This run uses the ASAP7 PDK with modified .lib files. The gates' delay, capacitance and power values were changed, so the results differ from those of the original ASAP7. The other PDK files (.lef, .gds, wire RC) are unchanged.

===== config.mk =====
export PLATFORM = asap7
export DESIGN_NAME = debounced_gate_array_flat
export DESIGN_NICKNAME = d
export VERILOG_FILES = /design/src/rtl/debounced_gate_array_if.sv /design/src/rtl/debounced_gate_array.sv /design/src/flat_wrapper.sv
export SDC_FILE = /design/constraint.sdc
export NUM_CORES = 1
export LEC_CHECK = 0
export BUFFER_PORTS_ARGS = -buffer_cell BUFx2_ASAP7_75t_R
export CAP_MARGIN = 25
export CORE_MARGIN = 2.5
export CORE_UTILIZATION = 40
export CORNER = TC
export CTS_BUF_LIST = BUFx2_ASAP7_75t_R BUFx4_ASAP7_75t_R BUFx8_ASAP7_75t_R
export CTS_CLUSTER_SIZE = 10
export DETAILED_ROUTE_END_ITERATION = 16
export GPL_TIMING_DRIVEN = 0
export PLACE_DENSITY = 0.66
export SLEW_MARGIN = 20
export SYNTH_ARGS = -nofsm -noshare
export SYNTH_HDL_FRONTEND = slang
export SYNTH_SLANG_ARGS = --single-unit
export TC_NLDM_LIB_FILES = /design/modified/asap7sc7p5t_AO_RVT_TT_nldm_211120.lib /design/modified/asap7sc7p5t_INVBUF_RVT_TT_nldm_220122.lib /design/modified/asap7sc7p5t_OA_RVT_TT_nldm_211120.lib /design/modified/asap7sc7p5t_SIMPLE_RVT_TT_nldm_211120.lib /design/modified/asap7sc7p5t_SEQ_RVT_TT_nldm_220123.lib
export TNS_END_PERCENT = 50

===== constraint.sdc =====
# times in ps, capacitances in fF
create_clock -name clk -period 1830 [get_ports clk]
set_input_delay 183 -clock clk [delete_from_list [all_inputs] [get_ports clk]]
set_output_delay 183 -clock clk [all_outputs]
set_load 1 [all_outputs]

===== src/rtl/debounced_gate_array_if.sv =====
// Pin/LED bundle for debounced_gate_array: raw inputs and controls in, registered LED state out.
interface debounced_gate_array_if #(
  parameter int N_IN    = 2,
  parameter int COUNT_W = 8
);
  logic [N_IN-1:0]    pmod;
  logic [1:0]         mode;
  logic               toggle_en;
  logic [N_IN:0]      led;
  logic [N_IN-1:0]    press;
  logic [COUNT_W-1:0] result_cnt;

  modport master (output pmod, mode, toggle_en, input led, press, result_cnt);
  modport slave  (input pmod, mode, toggle_en, output led, press, result_cnt);
endinterface


===== src/rtl/debounced_gate_array.sv =====
// N-channel synchronise/debounce/optional-toggle front end feeding a selectable
// AND/OR/XOR/NAND reduction with registered LEDs and a result rising-edge counter.
module debounced_gate_array #(
  parameter int N_IN            = 2,
  parameter int DEBOUNCE_CYCLES = 120000,
  parameter bit ACTIVE_LOW      = 1'b1,
  parameter int COUNT_W         = 8
) (
  input  logic                  clk,
  input  logic                  rst,
  debounced_gate_array_if.slave bus
);
  localparam int                CNT_W    = $clog2(DEBOUNCE_CYCLES + 1);
  localparam logic [CNT_W-1:0]  CNT_LAST = CNT_W'(DEBOUNCE_CYCLES - 1);

  typedef enum logic [1:0] {MODE_AND, MODE_OR, MODE_XOR, MODE_NAND} mode_e;

  logic [N_IN-1:0]    sync1_q, sync2_q;
  logic [N_IN-1:0]    act;
  logic [CNT_W-1:0]   db_cnt_q [N_IN];
  logic [CNT_W-1:0]   db_cnt_d [N_IN];
  logic [N_IN-1:0]    stable_q, stable_d;
  logic [N_IN-1:0]    press_q, press_d;
  logic [N_IN-1:0]    tog_q, tog_d;
  logic [N_IN-1:0]    op;
  logic               gate;
  logic [N_IN:0]      led_q, led_d;
  logic [COUNT_W-1:0] result_cnt_q, result_cnt_d;

  assign act = sync2_q ^ {N_IN{ACTIVE_LOW}};

  // A disagreeing run must last DEBOUNCE_CYCLES edges; any agreeing edge restarts it.
  always_comb begin
    // NOTE: every comb output gets a default first so no path can infer a latch.
    stable_d = stable_q;
    for (int i = 0; i < N_IN; i++) begin
      db_cnt_d[i] = '0;
      if (act[i] != stable_q[i]) begin
        if (db_cnt_q[i] == CNT_LAST) stable_d[i] = act[i];
        else                         db_cnt_d[i] = db_cnt_q[i] + CNT_W'(1);
      end
    end
  end

  assign press_d = stable_d & ~stable_q;
  assign tog_d   = bus.toggle_en ? (tog_q ^ press_q) : '0;
  assign op      = bus.toggle_en ? tog_q : stable_q;

  always_comb begin
    gate = 1'b0;
    unique case (mode_e'(bus.mode))
      MODE_AND:  gate = &op;
      MODE_OR:   gate = |op;
      MODE_XOR:  gate = ^op;
      MODE_NAND: gate = ~&op;
      default:   gate = 1'b0;
    endcase
  end

  assign led_d        = {gate, op};
  assign result_cnt_d = (!led_q[N_IN] && gate) ? result_cnt_q + COUNT_W'(1) : result_cnt_q;

  // NOTE: sequential state uses non-blocking assignments so all flops sample pre-edge values.
  always_ff @(posedge clk or posedge rst) begin
    if (rst) begin
      sync1_q      <= {N_IN{ACTIVE_LOW}};
      sync2_q      <= {N_IN{ACTIVE_LOW}};
      stable_q     <= '0;
      press_q      <= '0;
      tog_q        <= '0;
      led_q        <= '0;
      result_cnt_q <= '0;
      // NOTE: the counter array is flop-based and must reset so a pending transition is dropped.
      for (int i = 0; i < N_IN; i++) db_cnt_q[i] <= '0;
    end else begin
      sync1_q      <= bus.pmod;
      sync2_q      <= sync1_q;
      stable_q     <= stable_d;
      press_q      <= press_d;
      tog_q        <= tog_d;
      led_q        <= led_d;
      result_cnt_q <= result_cnt_d;
      for (int i = 0; i < N_IN; i++) db_cnt_q[i] <= db_cnt_d[i];
    end
  end

  assign bus.led        = led_q;
  assign bus.press      = press_q;
  assign bus.result_cnt = result_cnt_q;
endmodule

===== src/flat_wrapper.sv =====
// flat-port wrapper written by rule: the top's interface ports become plain ports
module debounced_gate_array_flat 
#(
  parameter int N_IN            = 2,
  parameter int DEBOUNCE_CYCLES = 120000,
  parameter bit ACTIVE_LOW      = 1'b1,
  parameter int COUNT_W         = 8
)
  (clk, rst, bus_pmod, bus_mode, bus_toggle_en, bus_led, bus_press, bus_result_cnt);
  debounced_gate_array_if #(.N_IN(N_IN), .COUNT_W(COUNT_W)) bus_i ();
  input  logic clk;
  input  logic rst;
  input wire logic [$bits(bus_i.pmod)-1:0] bus_pmod;
  input wire logic [$bits(bus_i.mode)-1:0] bus_mode;
  input wire logic [$bits(bus_i.toggle_en)-1:0] bus_toggle_en;
  output wire logic [$bits(bus_i.led)-1:0] bus_led;
  output wire logic [$bits(bus_i.press)-1:0] bus_press;
  output wire logic [$bits(bus_i.result_cnt)-1:0] bus_result_cnt;
  assign bus_i.pmod = bus_pmod;
  assign bus_i.mode = bus_mode;
  assign bus_i.toggle_en = bus_toggle_en;
  assign bus_led = bus_i.led;
  assign bus_press = bus_i.press;
  assign bus_result_cnt = bus_i.result_cnt;
  debounced_gate_array #(.N_IN(N_IN), .DEBOUNCE_CYCLES(DEBOUNCE_CYCLES), .ACTIVE_LOW(ACTIVE_LOW), .COUNT_W(COUNT_W)) u_core (.clk(clk), .rst(rst), .bus(bus_i));
endmodule

===== asap7_excerpts/config.mk =====
# From asap7/config.mk (excerpt)
# A value set with ?= is a default, which the design's own settings replace.
export DONT_USE_CELLS          = *x1p*_ASAP7* *xp*_ASAP7*
export DONT_USE_CELLS          += SDF* ICG*
export PLACE_DENSITY ?= 0.60
export MIN_ROUTING_LAYER       ?= M2
export MIN_CLK_ROUTING_LAYER   ?= M4
export MAX_ROUTING_LAYER       ?= M7

===== asap7_excerpts/tech.lef =====
# From asap7/lef/asap7_tech_1x_201209.lef (excerpt)
LAYER M1
  TYPE ROUTING ;
  DIRECTION VERTICAL ;
  PITCH 0.036 ;
  WIDTH 0.018 ;
END M1
LAYER M2
  TYPE ROUTING ;
  DIRECTION HORIZONTAL ;
  WIDTH 0.018 ;
  PITCH 0.045 0.036 ;
END M2
LAYER M3
  TYPE ROUTING ;
  DIRECTION VERTICAL ;
  PITCH 0.036 ;
  WIDTH 0.018 ;
END M3
LAYER M4
  TYPE ROUTING ;
  DIRECTION HORIZONTAL ;
  PITCH 0.048 ;
  WIDTH 0.024 ;
END M4
LAYER M5
  TYPE ROUTING ;
  DIRECTION VERTICAL ;
  PITCH 0.048 ;
  WIDTH 0.024 ;
END M5
LAYER M6
  TYPE ROUTING ;
  DIRECTION HORIZONTAL ;
  PITCH 0.064 ;
  WIDTH 0.032 ;
END M6
LAYER M7
  TYPE ROUTING ;
  DIRECTION VERTICAL ;
  PITCH 0.064 ;
  WIDTH 0.032 ;
  TYPE ROUTING ;
  DIRECTION VERTICAL ;
END M7
# From asap7/lef/asap7sc7p5t_28_R_1x_220121a.lef (excerpt)
SITE asap7sc7p5t
  CLASS CORE ;
  SIZE 0.054 BY 0.270 ;
END asap7sc7p5t

===== asap7_excerpts/setRC.tcl =====
# From asap7/setRC.tcl (excerpt)
# kohm/um and fF/um, for estimates until the routed wires are extracted.
set_layer_rc -layer M2 -resistance 4.62311E-02 -capacitance 1.84542E-01
set_layer_rc -layer M3 -resistance 3.63251E-02 -capacitance 1.53955E-01
set_layer_rc -layer M4 -resistance 2.03083E-02 -capacitance 1.89434E-01
set_layer_rc -layer M5 -resistance 1.93005E-02 -capacitance 1.71593E-01
set_layer_rc -layer M6 -resistance 1.18619E-02 -capacitance 1.76146E-01
set_layer_rc -layer M7 -resistance 1.25311E-02 -capacitance 1.47030E-01
set_wire_rc -signal -resistance 3.23151E-02 -capacitance 1.73323E-01
set_wire_rc -clock -resistance 5.13971E-02 -capacitance 1.44549E-01

===== asap7_excerpts/modified/cells.lib =====
/* modified .lib: these are not the original PDK's values */
/* Excerpt of the modified library that the flow read. Cells: for some kinds of gate, the type with
   the most total area after synthesis of run 1. It also covers part of the worst setup path after
   synthesis of run 1. Delay tables are given for some arcs of that path, cut to the rows and
   columns near its slews and loads. Where several tables fit an arc's edges, the slowest sets its
   delay; tables that set no delay on this path are left out. The other tables are samples, cut to
   their first index points. Units and nominal conditions, the same in each file, are given once.
   Everything else is left out. */
/* /design/modified/asap7sc7p5t_AO_RVT_TT_nldm_211120.lib (modified) */
library (asap7sc7p5t_AO_RVT_TT_nldm_211120) {
  delay_model : table_lookup;
  capacitive_load_unit (1,ff);
  leakage_power_unit : "1pW";
  time_unit : "1ps";
  voltage_unit : "1V";
  nom_voltage : 0.7;
  lu_table_template (delay_template_7x7_x1) {
    variable_1 : input_net_transition;
    variable_2 : total_output_net_capacitance;
  }
  cell (AO211x2_ASAP7_75t_R) {
    area : 0.23328;
    leakage_power () {
      value : 236.584;
    }
    pin (Y) {
      direction : output;
      function : "(A1 * A2) + (B) + (C)";
      max_capacitance : 92.16;
      timing () {
        related_pin : "A1";
        timing_sense : positive_unate;
        timing_type : combinational;
        cell_rise (delay_template_7x7_x1) {
          index_1 ("5, 10");
          index_2 ("1.44, 2.88");
          values ( \
            "37.7181, 43.1449", \
            "39.6321, 45.0908" \
          );
        }
      }
    }
    pin (A1) {
      direction : input;
      capacitance : 1.167;
    }
    pin (A2) {
      direction : input;
      capacitance : 1.09958;
    }
    pin (B) {
      direction : input;
      capacitance : 1.05797;
    }
    pin (C) {
      direction : input;
      capacitance : 1.10923;
    }
  }
}
/* /design/modified/asap7sc7p5t_INVBUF_RVT_TT_nldm_220122.lib (modified) */
library (asap7sc7p5t_INVBUF_RVT_TT_nldm_211120) {
  lu_table_template (delay_template_7x7_x1) {
    variable_1 : input_net_transition;
    variable_2 : total_output_net_capacitance;
  }
  cell (BUFx2_ASAP7_75t_R) {
    area : 0.0729;
    leakage_power () {
      value : 85.9484;
    }
    pin (Y) {
      direction : output;
      function : "A";
      max_capacitance : 92.16;
      timing () {
        related_pin : "A";
        timing_sense : positive_unate;
        timing_type : combinational;
        cell_rise (delay_template_7x7_x1) {
          index_1 ("5, 10");
          index_2 ("1.44, 2.88");
          values ( \
            "22.4522, 26.8481", \
            "24.809, 29.1125" \
          );
        }
      }
    }
    pin (A) {
      direction : input;
      capacitance : 0.715934;
    }
  }
  cell (INVx1_ASAP7_75t_R) {
    area : 0.04374;
    leakage_power () {
      value : 47.5777;
    }
    pin (Y) {
      direction : output;
      function : "!A";
      max_capacitance : 46.08;
      timing () {
        related_pin : "A";
        timing_sense : negative_unate;
        timing_type : combinational;
        cell_rise (delay_template_7x7_x1) {
          index_1 ("5, 10, 20");
          index_2 ("0.72, 1.44, 2.88");
          values ( \
            "10.0844, 14.3682, 22.7402", \
            "12.7011, 16.9592, 25.2768", \
            "16.9261, 22.2922, 30.9003" \
          );
        }
      }
    }
    pin (A) {
      direction : input;
      capacitance : 0.818305;
    }
  }
}
/* /design/modified/asap7sc7p5t_OA_RVT_TT_nldm_211120.lib (modified) */
library (asap7sc7p5t_OA_RVT_TT_nldm_211120) {
  lu_table_template (delay_template_7x7_x1) {
    variable_1 : input_net_transition;
    variable_2 : total_output_net_capacitance;
  }
  cell (OAI21x1_ASAP7_75t_R) {
    area : 0.11664;
    leakage_power () {
      value : 155.494;
    }
    pin (Y) {
      direction : output;
      function : "(!A1 * !A2) + (!B)";
      max_capacitance : 46.08;
      timing () {
        related_pin : "A1";
        timing_sense : negative_unate;
        timing_type : combinational;
        cell_rise (delay_template_7x7_x1) {
          index_1 ("5, 10, 20");
          index_2 ("0.72, 1.44");
          values ( \
            "19.94, 25.4401", \
            "22.8678, 28.4231", \
            "28.9407, 34.7844" \
          );
        }
      }
    }
    pin (A1) {
      direction : input;
      capacitance : 1.31263;
    }
    pin (A2) {
      direction : input;
      capacitance : 1.12395;
    }
    pin (B) {
      direction : input;
      capacitance : 1.47581;
    }
  }
}
/* /design/modified/asap7sc7p5t_SIMPLE_RVT_TT_nldm_211120.lib (modified) */
library (asap7sc7p5t_SIMPLE_RVT_TT_nldm_211120) {
  lu_table_template (delay_template_7x7_x1) {
    variable_1 : input_net_transition;
    variable_2 : total_output_net_capacitance;
  }
  power_lut_template (power_template_7x7_x1) {
    variable_1 : input_transition_time;
    variable_2 : total_output_net_capacitance;
  }
  cell (AND2x4_ASAP7_75t_R) {
    area : 0.1458;
    pin (Y) {
      direction : output;
      function : "(A * B)";
      max_capacitance : 184.32;
      timing () {
        related_pin : "B";
        timing_sense : positive_unate;
        timing_type : combinational;
        cell_rise (delay_template_7x7_x1) {
          index_1 ("10, 20");
          index_2 ("2.88, 5.76");
          values ( \
            "22.3986, 26.3726", \
            "25.9486, 29.9125" \
          );
        }
      }
    }
    pin (A) {
      direction : input;
      capacitance : 1.20693;
    }
    pin (B) {
      direction : input;
      capacitance : 1.16397;
    }
  }
  cell (AND3x1_ASAP7_75t_R) {
    area : 0.08748;
    leakage_power () {
      value : 127.965;
    }
    pin (Y) {
      direction : output;
      function : "(A * B * C)";
      max_capacitance : 46.08;
      internal_power () {
        related_pin : "C";
        rise_power (power_template_7x7_x1) {
          index_1 ("5, 10");
          index_2 ("0.72, 1.44");
          values ( \
            "0.0673049, 0.0702408", \
            "0.0650916, 0.067893" \
          );
        }
      }
    }
    pin (A) {
      direction : input;
      capacitance : 0.695911;
    }
    pin (B) {
      direction : input;
      capacitance : 0.652558;
    }
    pin (C) {
      direction : input;
      capacitance : 0.651702;
    }
  }
  cell (NAND2x1_ASAP7_75t_R) {
    area : 0.08748;
    leakage_power () {
      value : 91.2355;
    }
    pin (Y) {
      direction : output;
      function : "(!A) + (!B)";
      max_capacitance : 46.08;
      timing () {
        related_pin : "A";
        timing_sense : negative_unate;
        timing_type : combinational;
        cell_rise (delay_template_7x7_x1) {
          index_1 ("5, 10");
          index_2 ("0.72, 1.44, 2.88");
          values ( \
            "10.5846, 13.6081, 19.5053", \
            "12.3343, 15.4571, 21.3345" \
          );
        }
      }
      internal_power () {
        related_pin : "B";
        rise_power (power_template_7x7_x1) {
          index_1 ("5, 10, 20");
          index_2 ("0.72, 1.44");
          values ( \
            "0.155116, 0.161286", \
            "0.149014, 0.153848", \
            "0.142977, 0.146655" \
          );
        }
      }
    }
    pin (A) {
      direction : input;
      capacitance : 1.04959;
    }
    pin (B) {
      direction : input;
      capacitance : 1.04975;
    }
  }
  cell (NOR2x1_ASAP7_75t_R) {
    area : 0.08748;
    leakage_power () {
      value : 91.0897;
    }
    pin (Y) {
      direction : output;
      function : "(!A * !B)";
      max_capacitance : 46.08;
      timing () {
        related_pin : "A";
        timing_sense : negative_unate;
        timing_type : combinational;
        cell_rise (delay_template_7x7_x1) {
          index_1 ("5, 10, 20");
          index_2 ("0.72, 1.44, 2.88");
          values ( \
            "11.8701, 15.4584, 22.5274", \
            "13.7931, 17.4097, 24.5155", \
            "16.8464, 20.8708, 28.0146" \
          );
        }
      }
    }
    pin (A) {
      direction : input;
      capacitance : 1.01137;
    }
    pin (B) {
      direction : input;
      capacitance : 1.02735;
    }
  }
  cell (OR3x1_ASAP7_75t_R) {
    area : 0.08748;
    leakage_power () {
      value : 99.7744;
    }
    pin (Y) {
      direction : output;
      function : "(A) + (B) + (C)";
      max_capacitance : 46.08;
    }
    pin (A) {
      direction : input;
      capacitance : 0.763047;
    }
    pin (B) {
      direction : input;
      capacitance : 0.71345;
    }
    pin (C) {
      direction : input;
      capacitance : 0.713819;
    }
  }
  cell (OR5x2_ASAP7_75t_R) {
    area : 0.13122;
    pin (Y) {
      direction : output;
      function : "(A) + (B) + (C) + (D) + (E)";
      max_capacitance : 92.16;
      timing () {
        related_pin : "D";
        timing_sense : positive_unate;
        timing_type : combinational;
        cell_fall (delay_template_7x7_x1) {
          index_1 ("20, 40, 80");
          index_2 ("2.88, 5.76");
          values ( \
            "114.052, 128.617", \
            "120.343, 135.02", \
            "131.3, 145.985" \
          );
        }
      }
    }
    pin (A) {
      direction : input;
      capacitance : 0.667065;
    }
    pin (B) {
      direction : input;
      capacitance : 0.605627;
    }
    pin (C) {
      direction : input;
      capacitance : 0.603248;
    }
    pin (D) {
      direction : input;
      capacitance : 0.605206;
    }
    pin (E) {
      direction : input;
      capacitance : 0.652989;
    }
  }
  cell (TIEHIx1_ASAP7_75t_R) {
    area : 0.04374;
    leakage_power () {
      value : 0.73654;
    }
    pin (H) {
      direction : output;
      function : "1";
    }
  }
  cell (XNOR2x2_ASAP7_75t_R) {
    area : 0.16038;
    leakage_power () {
      value : 215.249;
    }
    pin (Y) {
      direction : output;
      function : "(A * B) + (!A * !B)";
      max_capacitance : 92.16;
    }
    pin (A) {
      direction : input;
      capacitance : 1.16719;
    }
    pin (B) {
      direction : input;
      capacitance : 1.12842;
    }
  }
  cell (XOR2x2_ASAP7_75t_R) {
    area : 0.16038;
    pin (Y) {
      direction : output;
      function : "(A * !B) + (!A * B)";
      max_capacitance : 92.16;
      timing () {
        related_pin : "B";
        timing_sense : negative_unate;
        timing_type : combinational;
        when : "A";
        cell_rise (delay_template_7x7_x1) {
          index_1 ("20, 40, 80, 160");
          index_2 ("1.44, 2.88");
          values ( \
            "45.6647, 50.2507", \
            "52.775, 57.4406", \
            "62.9219, 67.5054", \
            "77.3749, 81.9902" \
          );
        }
      }
    }
    pin (A) {
      direction : input;
      capacitance : 1.105;
    }
    pin (B) {
      direction : input;
      capacitance : 1.16644;
    }
  }
}
/* /design/modified/asap7sc7p5t_SEQ_RVT_TT_nldm_220123.lib (modified) */
library (asap7sc7p5t_SEQ_RVT_TT_nldm_220123) {
  lu_table_template (delay_template_7x7) {
    variable_1 : input_net_transition;
    variable_2 : total_output_net_capacitance;
  }
  power_lut_template (passive_power_template_7x1) {
    variable_1 : input_transition_time;
  }
  cell (DFFASRHQNx1_ASAP7_75t_R) {
    area : 0.37908;
    leakage_power () {
      value : 213.531;
    }
    pin (QN) {
      direction : output;
      function : "IQN";
      max_capacitance : 46.08;
      timing () {
        related_pin : "CLK";
        timing_sense : non_unate;
        timing_type : rising_edge;
        cell_fall (delay_template_7x7) {
          index_1 ("5, 10");
          index_2 ("1.44, 2.88, 5.76");
          values ( \
            "98.2448, 113.595, 136.291", \
            "101.16, 116.518, 139.213" \
          );
        }
      }
    }
    pin (CLK) {
      direction : input;
      capacitance : 0.541592;
      internal_power () {
        when : "(!D * !RESETN * !SETN * !QN)";
        rise_power (passive_power_template_7x1) {
          index_1 ("5, 10, 20");
          values ( \
            "0.210941, 0.208645, 0.20479" \
          );
        }
      }
    }
    pin (D) {
      direction : input;
      capacitance : 0.657164;
    }
    pin (RESETN) {
      direction : input;
      capacitance : 0.865554;
    }
    pin (SETN) {
      direction : input;
      capacitance : 1.26296;
    }
    ff (IQN,IQNN) {
      clear : "!SETN";
      clocked_on : "CLK";
      next_state : "!D";
      preset : "!RESETN";
    }
  }
}

(results with the modified .lib)
Word-level counts from Yosys, hierarchy flattened
Cells that the tools add are included.
{"block": "classes", "bitwise": 4, "n_eq_ne": 7, "n_addsub": 3, "n_reduce_logical": 7, "n_mux": 11}
{"op": "$mux 17", "count": 4}
{"op": "$add 17x1->17 const B", "count": 2}
{"op": "$eq 17x17->1 const B", "count": 2}
{"op": "$add 8x1->8 const B", "count": 1}
{"op": "$eq 2x2->1 const B", "count": 2}
{"op": "$mux 1", "count": 4}
{"op": "$mux 2", "count": 2}
{"op": "$not 2->2", "count": 2}
{"op": "$pmux 1 s4", "count": 1}
{"op": "$and 2x2->2", "count": 1}
{"op": "$eq 2x1->1 const B", "count": 1}
{"op": "$logic_not 1->1", "count": 2}
{"op": "$logic_not 2->1", "count": 1}
{"op": "$ne 1x1->1", "count": 2}
{"op": "$reduce_and 2->1", "count": 1}
{"op": "$reduce_or 2->1", "count": 1}
{"op": "$reduce_xor 2->1", "count": 1}
{"op": "$xor 2x2->2", "count": 1}
{"op": "$logic_and 1x1->1", "count": 1}
{"block": "totals", "regBits": 55, "wordCells": 41, "inputBits": 7, "out_inout_bits": 13}

Longest topological paths before layout
Gate-level depths: netlist of run 1.
{"block": "depth", "depth_word": 5, "ltp_mapped": 7, "ltp_nobuf": 6}

Worst setup path after synthesis of run 1
OpenSTA, ideal clock, no wires.
{"block": "synth_timing", "path_kind": "register to register", "from": "register u_core.db_cnt_q[0] (netlist bit)", "to": "register u_core.db_cnt_q[16] (netlist bit)", "path_slack_ps": 1229.8, "setup_ps": 31.6, "t_arrival_ps": 568.6, "path_buffers": 0, "synth_period_minus_slack_ps": 600.2, "stages_incl_launch_ff": 6, "t_required_ps": 1798.4, "cell_sequence": "DFFASRHQNx1 > OR5x1 > OR5x2 > OR5x1 > XOR2x2 > AND2x4"}
{"item": "start, declared", "line": "debounced_gate_array.sv:20", "text": "logic [CNT_W-1:0] db_cnt_q [N_IN];"}

Cells and area after synthesis of run 1, for the excerpt's cell types
{"cell_type": "DFFASRHQNx1", "count": 55, "area_um2": 20.849}
{"cell_type": "AND3x1", "count": 35, "area_um2": 3.062}
{"cell_type": "NAND2x1", "count": 27, "area_um2": 2.362}
{"cell_type": "XNOR2x2", "count": 10, "area_um2": 1.604}
{"cell_type": "INVx1", "count": 32, "area_um2": 1.400}
{"cell_type": "OR3x1", "count": 14, "area_um2": 1.225}
{"cell_type": "XOR2x2", "count": 7, "area_um2": 1.123}
{"cell_type": "OAI21x1", "count": 6, "area_um2": 0.700}
{"cell_type": "NOR2x1", "count": 7, "area_um2": 0.612}
{"cell_type": "BUFx2", "count": 4, "area_um2": 0.292}
{"cell_type": "AO211x2", "count": 1, "area_um2": 0.233}
{"cell_type": "AND2x4", "count": 1, "area_um2": 0.146}
{"cell_type": "OR5x2", "count": 1, "area_um2": 0.131}
{"cell_type": "TIEHIx1", "count": 1, "area_um2": 0.044}
{"cell_type": "types not in the excerpt (13)", "count": 55, "area_um2": 5.759}
{"cell_type": "total", "count": 256, "area_um2": 39.541}

Cell delays on the worst setup path before layout of run 1
OpenSTA, ideal clock, no wires.
{"block": "synth_path_start", "path_kind": "register to register", "launch_clk_at_ps": 0.0}
{"cell_type": "DFFASRHQNx1", "arc": "CLK -> QN", "edge_in_out": "rise -> fall", "in_slew_ps": 0.0, "load_cap_fF": 4.52, "cell_delay_ps": 123.6, "out_arrival_ps": 123.6}
{"cell_type": "OR5x1", "arc": "A -> Y", "edge_in_out": "fall -> fall", "in_slew_ps": 82.1, "load_cap_fF": 3.73, "cell_delay_ps": 126.1, "out_arrival_ps": 249.7}
{"cell_type": "OR5x2", "arc": "D -> Y", "edge_in_out": "fall -> fall", "in_slew_ps": 68.7, "load_cap_fF": 4.46, "cell_delay_ps": 136.2, "out_arrival_ps": 385.9}
{"cell_type": "OR5x1", "arc": "E -> Y", "edge_in_out": "fall -> fall", "in_slew_ps": 57.3, "load_cap_fF": 1.80, "cell_delay_ps": 108.2, "out_arrival_ps": 494.1}
{"cell_type": "XOR2x2", "arc": "B -> Y", "edge_in_out": "fall -> rise", "in_slew_ps": 45.7, "load_cap_fF": 1.16, "cell_delay_ps": 53.3, "out_arrival_ps": 547.5}
{"cell_type": "AND2x4", "arc": "B -> Y", "edge_in_out": "rise -> rise", "in_slew_ps": 15.0, "load_cap_fF": 0.66, "cell_delay_ps": 21.1, "out_arrival_ps": 568.6}
{"block": "synth_path_end", "t_arrival_ps": 568.6, "t_required_ps": 1798.4, "path_slack_ps": 1229.8}

(results with the modified .lib)
==> run metrics, run 1 <==
commonest cells in the netlist DFFASRHQNx1, AND3x1, INVx1; status finished clean; Yosys top cell area share 0.527; DR WL/cell 1.54 um; most frequent cell after synthesis DFFASRHQNx1; RePlAce Congestion 0.523; Die Area 223 um2; post-cts repair resize count 0; post-CTS setup buffers 0; Synth Register Bits 55; first-pass GRT wire length 1050 um; ANT cells 0; share of power burned in registers 0.451; share of the yosys chip area belonging to registers 0.527; cell area after synthesis 39.5 um2; GR Util M4 0.00940; Cell variety after synth 27; CTS H-tree depth 2; most frequent CP cell OR5x1; final WL 632 um; Gate power share 0.281; Clock Path Buffers 2; Initial DRT Pass Iterations 4; Yosys warning total 1; M2 Use GR 0.0831; switching part of the total power 0.438; grt ovf 0; core area 96.1 um2; Global Route Usage Sum 0.0345; relative slew slack 0.583; die width 14.9 um; Max-Cap Viols 0; Vias 2,442; P_sw 24.3 uW; vias per std cell 5.96; CTS Buf Count 5; PortBufs 18; peak supply drop 0.000621 V; leak pwr 0.0267 uW; CTS tree done; Core Rows 36; fin crit share 0.352; Fin. Hold Viols 0; Worst EP required 1893 ps; Slowest cell on crit path DFFASRHQNx1; DRC viols 0; slew of the pin with the lowest slew margin 133 ps; clock latency on the worst-skew pair 85 ps; root buffer cell BUFx2; M3 Usage GRT 0.0652; Detailed Place HPWL 483 um; area grow syn2layout 17.5%; dominant cells by area after synthesis DFFASRHQNx1, AND3x1, NAND2x1; I/O pins 20; RSZ-0062 raised after global routing false; fmax 1.55 GHz; async set-reset flop share out of synthesis 1.00; Clk pin slew, worst setup/hold paths 67 ps; type of the worst setup path register to register; Setup WS pre-CTS 1204 ps; crit path cell chain OR5x1, OR5x2, OR5x1, XOR2x2, AND2x4; initial core utilization 0.412; worst hold path type input port to asynchronous set/reset pin; Critical Path Start Type register; crit path max fanout 6; fraction of layout cells with a size suffix above 1 0.225; pwr/cell area 1190 nW/um2; Final Non-Filler Cells 410; Placed Cells 403; crit path DAT 708 ps; CP max stage delay 159 ps; pin count of the biggest net entering global routing 21; initial drt markers 32; Final WS setup 1185 ps; layout net count 345; setup TNS 0 ps; Post-CTS Hold Fix Bufs 0; top_reg_cell synth DFFASRHQNx1; busiest layer in global routing M2; final setup fails 0; vias in the first global route 2,228; CP endpoint kind register; Synth Area per Inst 0.154 um2; Int Power 31.0 uW; minimum clock period 645 ps; synthesized instance count 256; Routed Antenna Nets 0; leading area contributor after synthesis DFFASRHQNx1; clk_skew 10.7 ps; DIE HEIGHT 14.9 um; clock power share 0.268; Sink Count 55; Slew Viols, Final 0; fillers 505
## final timing paths
kind	start	endpoint	slack (ps)	cells past startpoint
min in group clk	bus_pmod[1]	u_core.sync1_q[1]	76	1
setup / recovery	u_core.db_cnt_q[0]	u_core.db_cnt_q[16]	1185	5
hold / removal	rst	u_core.db_cnt_q[1]	72	2
max in group asynchronous	rst	u_core.db_cnt_q[16]	1583	5
setup reg to reg	u_core.db_cnt_q[0]	u_core.db_cnt_q[16]	1185	5
hold reg to reg	u_core.sync1_q[1]	u_core.sync2_q[1]	82	1
## per-stage QoR
| step | instance area, um2 | util | total power (uW) | hold WS [ps] |
|---|---|---|---|---|
| global route | 46.5 | 0.484 | 58.1 | 64.5 |
| floorplan | 41.9 | - | 37.3 | 84.4 |
| global placement | 45.3 | 0.472 | 41.0 | 85.8 |
| detailed placement | 45.9 | 0.478 | 41.5 | 85.7 |
| finish | 46.5 | 0.484 | 55.3 | 72.1 |
| CTS | 46.5 | 0.484 | 56.1 | 69.6 |
## cells by family after synthesis
group,share of synthesized area
buf+inv,0.0428
simple gates,0.310
xor+xnor,0.0690
compound gates,0.0498
other cells,0.00111
flops,0.527
## layer usage
| metal | routed length, um | share of wire |
|---|---|---|
| M7 | 0 | 0 |
| M2 | 293 | 0.46 |
| M5 | 10 | 0.016 |
| M6 | 0 | 0 |
| M4 | 29 | 0.046 |
| M3 | 298 | 0.47 |
## sequential cells by signal (all words and copies together) (netlist names)
register	cells
u_core.bus.led	3
u_core.bus.press	2
u_core.bus.result_cnt	8
u_core.db_cnt_q	34
u_core.stable_q	2
u_core.sync1_q	2
u_core.sync2_q	2
u_core.tog_q	2
## placed cells by master (no fill, tap or decap)
cell,n
BUFx8,1
NOR3x1,1
OAI21x1,6
AND2x4,1
AOI221x1,1
BUFx2,27
OR5x1,9
AND5x1,1
TIEHIx1,55
OR5x2,1
OA31x2,1
BUFx6f,2
INVx2,1
NAND2x1,27
OA21x2,2
DFFASRHQNx1,55
AOI21x1,1
OR2x2,10
AND3x1,35
XOR2x2,7
AND2x2,9
INVx3,1
NOR2x1,7
OA211x2,1
BUFx12,1
OR3x1,14
XNOR2x2,10
INVx1,31
OR4x1,11
AO21x1,2
AO211x2,1
AND4x1,6
## worst max-delay path: cells and delay by family (launching register included)
kind             cells  cell delay, ps
flip-flops           1             159
AND/OR/NAND/NOR      4             408
XOR/XNOR             1              54
## power by group through the flow
stage                     clock network [uW]  registers [uW]  logic, uW
after floorplan                            0            25.4       11.9
after global placement                     0            25.7       15.4
after detailed placement                   0            25.8       15.8
after CTS                               15.3            25.0       15.9
after global routing                    16.2            25.2       16.7
final                                   14.9            25.0       15.5
## layout make-up
cell class	instances	area, um2	share of cell area
buffer	4	0.292	0.00628
clock buffer	6	0.539	0.0116
clock inverter	1	0.0583	0.00126
inverter	32	1.43	0.0307
multi-input combinational	164	17.0	0.365
sequential	55	20.8	0.449
tap	72	2.10	0.0452
tie	55	2.41	0.0518
timing repair buffer	21	1.84	0.0395
Note: power is estimated with default switching activity, not from simulation.
==> inputs of run 2 (changes only) <==
==> constraint.sdc (replaced) <==
# times in ps, capacitances in fF
create_clock -name clk -period 646 [get_ports clk]
set_input_delay 64.6 -clock clk [delete_from_list [all_inputs] [get_ports clk]]
set_output_delay 64.6 -clock clk [all_outputs]
set_load 1 [all_outputs]
(results with the modified .lib)
==> run 2 against run 1 <==
Against the previous run: wire length up 1.3%; combinational power rose to 2.9 times the previous value; core utilization up 1.0 points; clock power rose to 2.8 times the previous value.
==> run metrics, run 2 (synthesis results as in run 1) <==
Worst Hold Margin 4.65 ps (was 72.1 ps); fillers 508 (was 505); CTS H-tree depth 2 (unchanged); min-delay src bus_pmod[0]; Most flops, register u_core.db_cnt_q (unchanged); Clk pin slew, worst setup/hold paths 68 ps (was 67 ps); layout net count 358 (was 345); busiest layer in global routing M2 (unchanged); type of the worst setup path register to register (unchanged); switching part of the total power 0.439 (was 0.438); reg-to-reg critical path endpoint u_core.db_cnt_q[16] (unchanged); Detailed Place HPWL 483 um (unchanged); M2 Use GR 0.0848 (was 0.0831); Fin. Hold Viols 0 (unchanged); r2r setup slk 16 ps (was 1185 ps); share of power burned in registers 0.446 (was 0.451); Die Area 223 um2 (unchanged); clock power share 0.267 (was 0.268); status finished clean (unchanged); area grow syn2layout 20.0% (was 17.5%); I/O pins 20 (unchanged); commonest cells after routing, fill and taps aside DFFASRHQNx1, TIEHIx1, BUFx2, AND3x1, INVx1 (was DFFASRHQNx1, TIEHIx1, AND3x1, INVx1); P_sw 69.4 uW (was 24.3 uW); Worst EP required 709 ps (was 1893 ps); max FFs per register 34 (unchanged); pwr/cell area 3330 nW/um2 (was 1190 nW/um2); first-pass GRT wire length 1070 um (was 1050 um); leak pwr 0.0273 uW (was 0.0267 uW); DR WL/cell 1.51 um (was 1.54 um); Gate power share 0.287 (was 0.281); Core Rows 36 (unchanged); initial drt markers 26 (was 32); most frequent CP cell OR5x1 (unchanged); clock latency on the worst-skew pair 85 ps (about the same); fraction of layout cells with a size suffix above 1 0.254 (was 0.225); reg2reg path depth 5 (unchanged); Slew Viols, Final 0 (unchanged); Max-Cap Viols 0 (unchanged); Power, Total 158 uW (was 55.3 uW); root buffer cell BUFx2 (unchanged); CP max stage delay 147 ps (was 159 ps); CTS Buf Count 5 (unchanged); initial core utilization 0.412 (unchanged); grt ovf 0 (unchanged); final setup fails 0 (unchanged); crit path DAT 693 ps (was 708 ps); Routed Antenna Nets 0 (unchanged); fin crit share 0.975 (was 0.352); Sink Count 55 (unchanged); M3 Usage GRT 0.0667 (was 0.0652); GR Util M4 0.00853 (was 0.00940); crit path cell chain OR5x1, OR5x2, OR5x1, XOR2x2, AND2x4 (unchanged); relative slew slack 0.583 (about the same); fmax 1.59 GHz (was 1.55 GHz); minimum clock period 630 ps (was 645 ps); setup TNS 0 ps (unchanged); Int Power 88.7 uW (was 31.0 uW); pin count of the biggest net entering global routing 21 (unchanged); DRC viols 0 (unchanged); Global Route Usage Sum 0.0350 (was 0.0345); slew of the pin with the lowest slew margin 133 ps (about the same); CP endpoint kind register (unchanged); ANT cells 0 (unchanged); worst hold path type input port to register (was input port to asynchronous set/reset pin); post-cts repair resize count 0 (unchanged); hold depth 3; vias in the first global route 2,282 (was 2,228); Vias 2,512 (was 2,442); vias per std cell 5.94 (was 5.96); Slowest cell on crit path DFFASRHQNx1 (unchanged); PortBufs 18 (unchanged); clk_skew 10.3 ps (was 10.7 ps); R2R Path Start u_core.db_cnt_q[1] (was u_core.db_cnt_q[0]); Multi-input gate area 17.0 um2 (unchanged); Critical Path Start Type register (unchanged); flip-flop and latch area 20.8 um2 (unchanged); CTS tree done (unchanged); DIE HEIGHT 14.9 um (unchanged); RSZ-0062 raised after global routing false (unchanged); RePlAce Congestion 0.523 (unchanged); die width 14.9 um (unchanged); core area 96.1 um2 (unchanged); peak supply drop 0.00176 V (was 0.000621 V); final WL 640 um (was 632 um); Clock Path Buffers 2 (unchanged); crit path max fanout 6 (unchanged); Hold Path Sink u_core.sync1_q[0]; Initial DRT Pass Iterations 4 (unchanged)
==> run 2: changes by cell type in the layout (fill, tap and decap cells not counted), sizes merged <==
cell / delta
BUF: +13
==> run 2: stage by stage <==
stage	utilization	instances	setup slack [ps]	cell area, um2
after floorplan	-	310	45.8	41.9
after global placement	0.472	400	22.6	45.3
after detailed placement	0.478	403	19.8	45.9
after CTS	0.492	420	9.71	47.2
after global routing	0.494	423	2.27	47.4
final	0.494	423	16.4	47.4
==> run 2: metal layers <==
layer	routed length [um]	share of wire
M2	296	0.46
M3	304	0.48
M4	29	0.045
M5	10	0.016
M6	0	0
M7	0	0
==> run 2: final cells by class <==
| type | count | share of cell area |
|---|---|---|
| plain buffers | 4 | 0.00615 |
| clock buffers | 6 | 0.0114 |
| clock inverters | 1 | 0.00123 |
| inverters | 32 | 0.0301 |
| multi-input cells | 164 | 0.357 |
| flip-flops and latches | 55 | 0.439 |
| well taps | 72 | 0.0443 |
| tie cells | 55 | 0.0507 |
| repair buffers | 34 | 0.0593 |
==> run 2: worst max-delay path: cells and delay by family (launching register included) <==
kind	cells	cell delay, ps
flops	1	147
xor+xnor	1	54
simple gates	4	404
==> run 2: repair_timing <==
action                                 in CTS  in global routing
endpoints found under the hold margin      15                  2
setup endpoints to repair                   1                  1
pin swaps                                   0                  0
setup buffers                               1                  1
hold buffers                                9                  2
==> run 2: worst max-delay path by stage <==
stage | from | to | slack [ps]
floorplan | u_core.db_cnt_q[0] | u_core.db_cnt_q[16] | 46
global placement | u_core.db_cnt_q[0] | u_core.db_cnt_q[16] | 23
detailed placement | u_core.db_cnt_q[0] | u_core.db_cnt_q[16] | 20
CTS | u_core.db_cnt_q[1] | u_core.db_cnt_q[16] | 10
global route | u_core.db_cnt_q[1] | u_core.db_cnt_q[16] | 2
finish | u_core.db_cnt_q[1] | u_core.db_cnt_q[16] | 16
==> run 2: power groups by stage <==
stage / clock, uW / combinational, uW / sequential [uW]
final: 42.2 / 45.3 / 70.5
after global routing: 45.8 / 48.8 / 71.3
after CTS: 43.3 / 45.9 / 70.7
after global placement: 0 / 43.5 / 72.8
after detailed placement: 0 / 44.6 / 73.0
after floorplan: 0 / 33.6 / 71.9
==> inputs of run 3 (changes only) <==
--- a/config.mk
+++ b/config.mk
@@ -7,7 +7,7 @@
 export LEC_CHECK = 0
 export BUFFER_PORTS_ARGS = -buffer_cell BUFx2_ASAP7_75t_R
 export CAP_MARGIN = 25
-export CORE_MARGIN = 2.5
+export CORE_MARGIN = 0.5
 export CORE_UTILIZATION = 40
 export CORNER = TC
 export CTS_BUF_LIST = BUFx2_ASAP7_75t_R BUFx4_ASAP7_75t_R BUFx8_ASAP7_75t_R
(results with the modified .lib)
==> run 3 against run 2 <==
Against the previous run: maximum frequency about the same; via count rose by 3.6%; power fell by 1.0%; largest cell class unchanged; die area is 46% lower; core utilization shrank 0.23 points; final area fell by 0.46%; register-to-register slack barely moved; clock skew grew 1.9 ps; non-clock buffer count is 2 lower; clock power shrank 2%; sequential share of layout area up 0.20 points.
==> run metrics, run 3 (synthesis results as in run 1) <==
Max-Cap Viols 0 (unchanged); grt ovf 0 (unchanged); Post-DP Area 45.8 um2 (was 45.9 um2); max FFs per register 34 (unchanged); PortBufs 18 (unchanged); DRC viols 0 (unchanged); minimum clock period 630 ps (about the same); peak supply drop 0.00124 V (was 0.00176 V); DIE HEIGHT 10.9 um (was 14.9 um); Initial DRT Pass Iterations 2 (was 4); layout net count 356 (was 358); first-pass GRT wire length 1010 um (was 1070 um); Sink Count 55 (unchanged); setup TNS 0 ps (unchanged); fmax 1.59 GHz (about the same); Post-Layout Inst Area 47.2 um2 (was 47.4 um2); fin crit share 0.975 (about the same); final setup fails 0 (unchanged); worst hold path type input port to asynchronous set/reset pin (was input port to register); RePlAce Congestion 0.506 (was 0.523); reg2reg path depth 5 (unchanged); clock latency on the worst-skew pair 87 ps (was 85 ps); Die Area 120 um2 (was 223 um2); core area 96.1 um2 (unchanged); vias in the first global route 2,260 (was 2,282); commonest cells after routing, fill and taps aside DFFASRHQNx1, TIEHIx1, BUFx2, AND3x1, INVx1 (unchanged); pwr/cell area 3310 nW/um2 (was 3330 nW/um2); initial drt markers 34 (was 26); initial core utilization 0.412 (unchanged); vias per std cell 6.17 (was 5.94); crit path max fanout 6 (unchanged); Multi-input gate area 17.0 um2 (unchanged); Clk pin slew, worst setup/hold paths 71 ps (was 68 ps); Clock Path Buffers 2 (unchanged); I/O pins 20 (unchanged); DR WL/cell 1.41 um (was 1.51 um); root buffer cell BUFx2 (unchanged); Worst Hold Margin 5.04 ps (was 4.65 ps); Worst EP required 711 ps (was 709 ps); final WL 594 um (was 640 um); crit path cell chain OR5x1, OR5x2, OR5x1, XOR2x2, AND2x4 (unchanged); CP bufs+invs 0 (unchanged); area grow syn2layout 19.4% (was 20.0%); Slowest cell on crit path DFFASRHQNx1 (unchanged); ANT cells 0 (unchanged); Routed Antenna Nets 0 (unchanged); R2R Path Start u_core.db_cnt_q[1] (unchanged); CTS Buf Count 5 (unchanged); Global Route Usage Sum 0.0635 (was 0.0350); die width 10.9 um (was 14.9 um); status finished clean (unchanged); CP max stage delay 149 ps (was 147 ps); leak pwr 0.0271 uW (was 0.0273 uW); Vias 2,603 (was 2,512); Slew Viols, Final 0 (unchanged); reg-to-reg critical path endpoint u_core.db_cnt_q[16] (unchanged); fraction of layout cells with a size suffix above 1 0.251 (was 0.254); Detailed Place HPWL 438 um (was 483 um); r2r setup slk 16 ps (about the same); Most flops, register u_core.db_cnt_q (unchanged); clk_skew 12.3 ps (was 10.3 ps); flip-flop and latch area 20.8 um2 (unchanged); Critical Path Start Type register (unchanged); crit path DAT 696 ps (was 693 ps); RSZ-0062 raised after global routing false (unchanged); CP endpoint kind register (unchanged); CTS tree done (unchanged); slew of the pin with the lowest slew margin 132 ps (was 133 ps); CTS H-tree depth 2 (unchanged); pin count of the biggest net entering global routing 18 (was 21); fillers 493 (was 508); Fin. Hold Viols 0 (unchanged); relative slew slack 0.589 (was 0.583); cell family with most CP delay simple AND/OR/NAND/NOR gates (unchanged); type of the worst setup path register to register (unchanged); Core Rows 36 (unchanged); post-cts repair resize count 0 (unchanged); most frequent CP cell OR5x1 (unchanged)
[run 3: cell types whose count changed in the layout (fill, tap and decap cells not counted), sizes merged]
cell  change
BUF       -1
[run 3: where the power goes]
part | switching, uW | internal, uW | leakage [uW] | total, uW
clock network | 34.7 | 6.77 | 0.000348 | 41.5
logic | 25.1 | 19.3 | 0.0206 | 44.4
registers | 9.53 | 61.1 | 0.00620 | 70.6
total | 69.3 | 87.1 | 0.0271 | 156
[run 3: per-layer routing]
metal	routed length [um]	GRT usage
M4	45	0.0177
M2	246	0.155
M5	9	0.0159
M6	0	0
M7	0	0
M3	291	0.124
[run 3: repair_timing]
item,in CTS,in global routing
setup endpoints to repair,0,1
setup buffers,0,1
hold buffers,9,1
hold endpoints to repair,14,2
[run 3: worst min-delay path: cells and delay by family]
kind / cells / cell delay, ps
buffers and inverters: 4 / 102
[run 3: worst max-delay path by stage]
stage / end / slack (ps) / from / cells past startpoint
floorplan: u_core.db_cnt_q[16] / 46 / u_core.db_cnt_q[0] / 5
global placement: u_core.db_cnt_q[16] / 23 / u_core.db_cnt_q[0] / 5
detailed placement: u_core.db_cnt_q[16] / 23 / u_core.db_cnt_q[0] / 5
CTS: u_core.db_cnt_q[16] / 2 / u_core.db_cnt_q[0] / 5
global route: u_core.db_cnt_q[16] / 2 / u_core.db_cnt_q[1] / 5
finish: u_core.db_cnt_q[16] / 16 / u_core.db_cnt_q[1] / 5
[run 3: area by class of cell]
type                    instances  area share
plain buffers                   4     0.00617
clock buffers                   7      0.0108
clock inverters                 1     0.00123
inverters                      32      0.0303
multi-input cells             164       0.359
flip-flops and latches         55       0.441
well taps                      72      0.0445
tie cells                      55      0.0509
repair buffers                 32      0.0556
[run 3: through the flow]
stage               utilization  instances  power [uW]  setup slack, ps
floorplan                     -        310         105             45.8
global placement          0.472        400         115             23.2
detailed placement        0.477        403         117             22.7
CTS                       0.490        420         158             2.35
global route              0.492        422         164             1.68
finish                    0.492        422         156             15.9
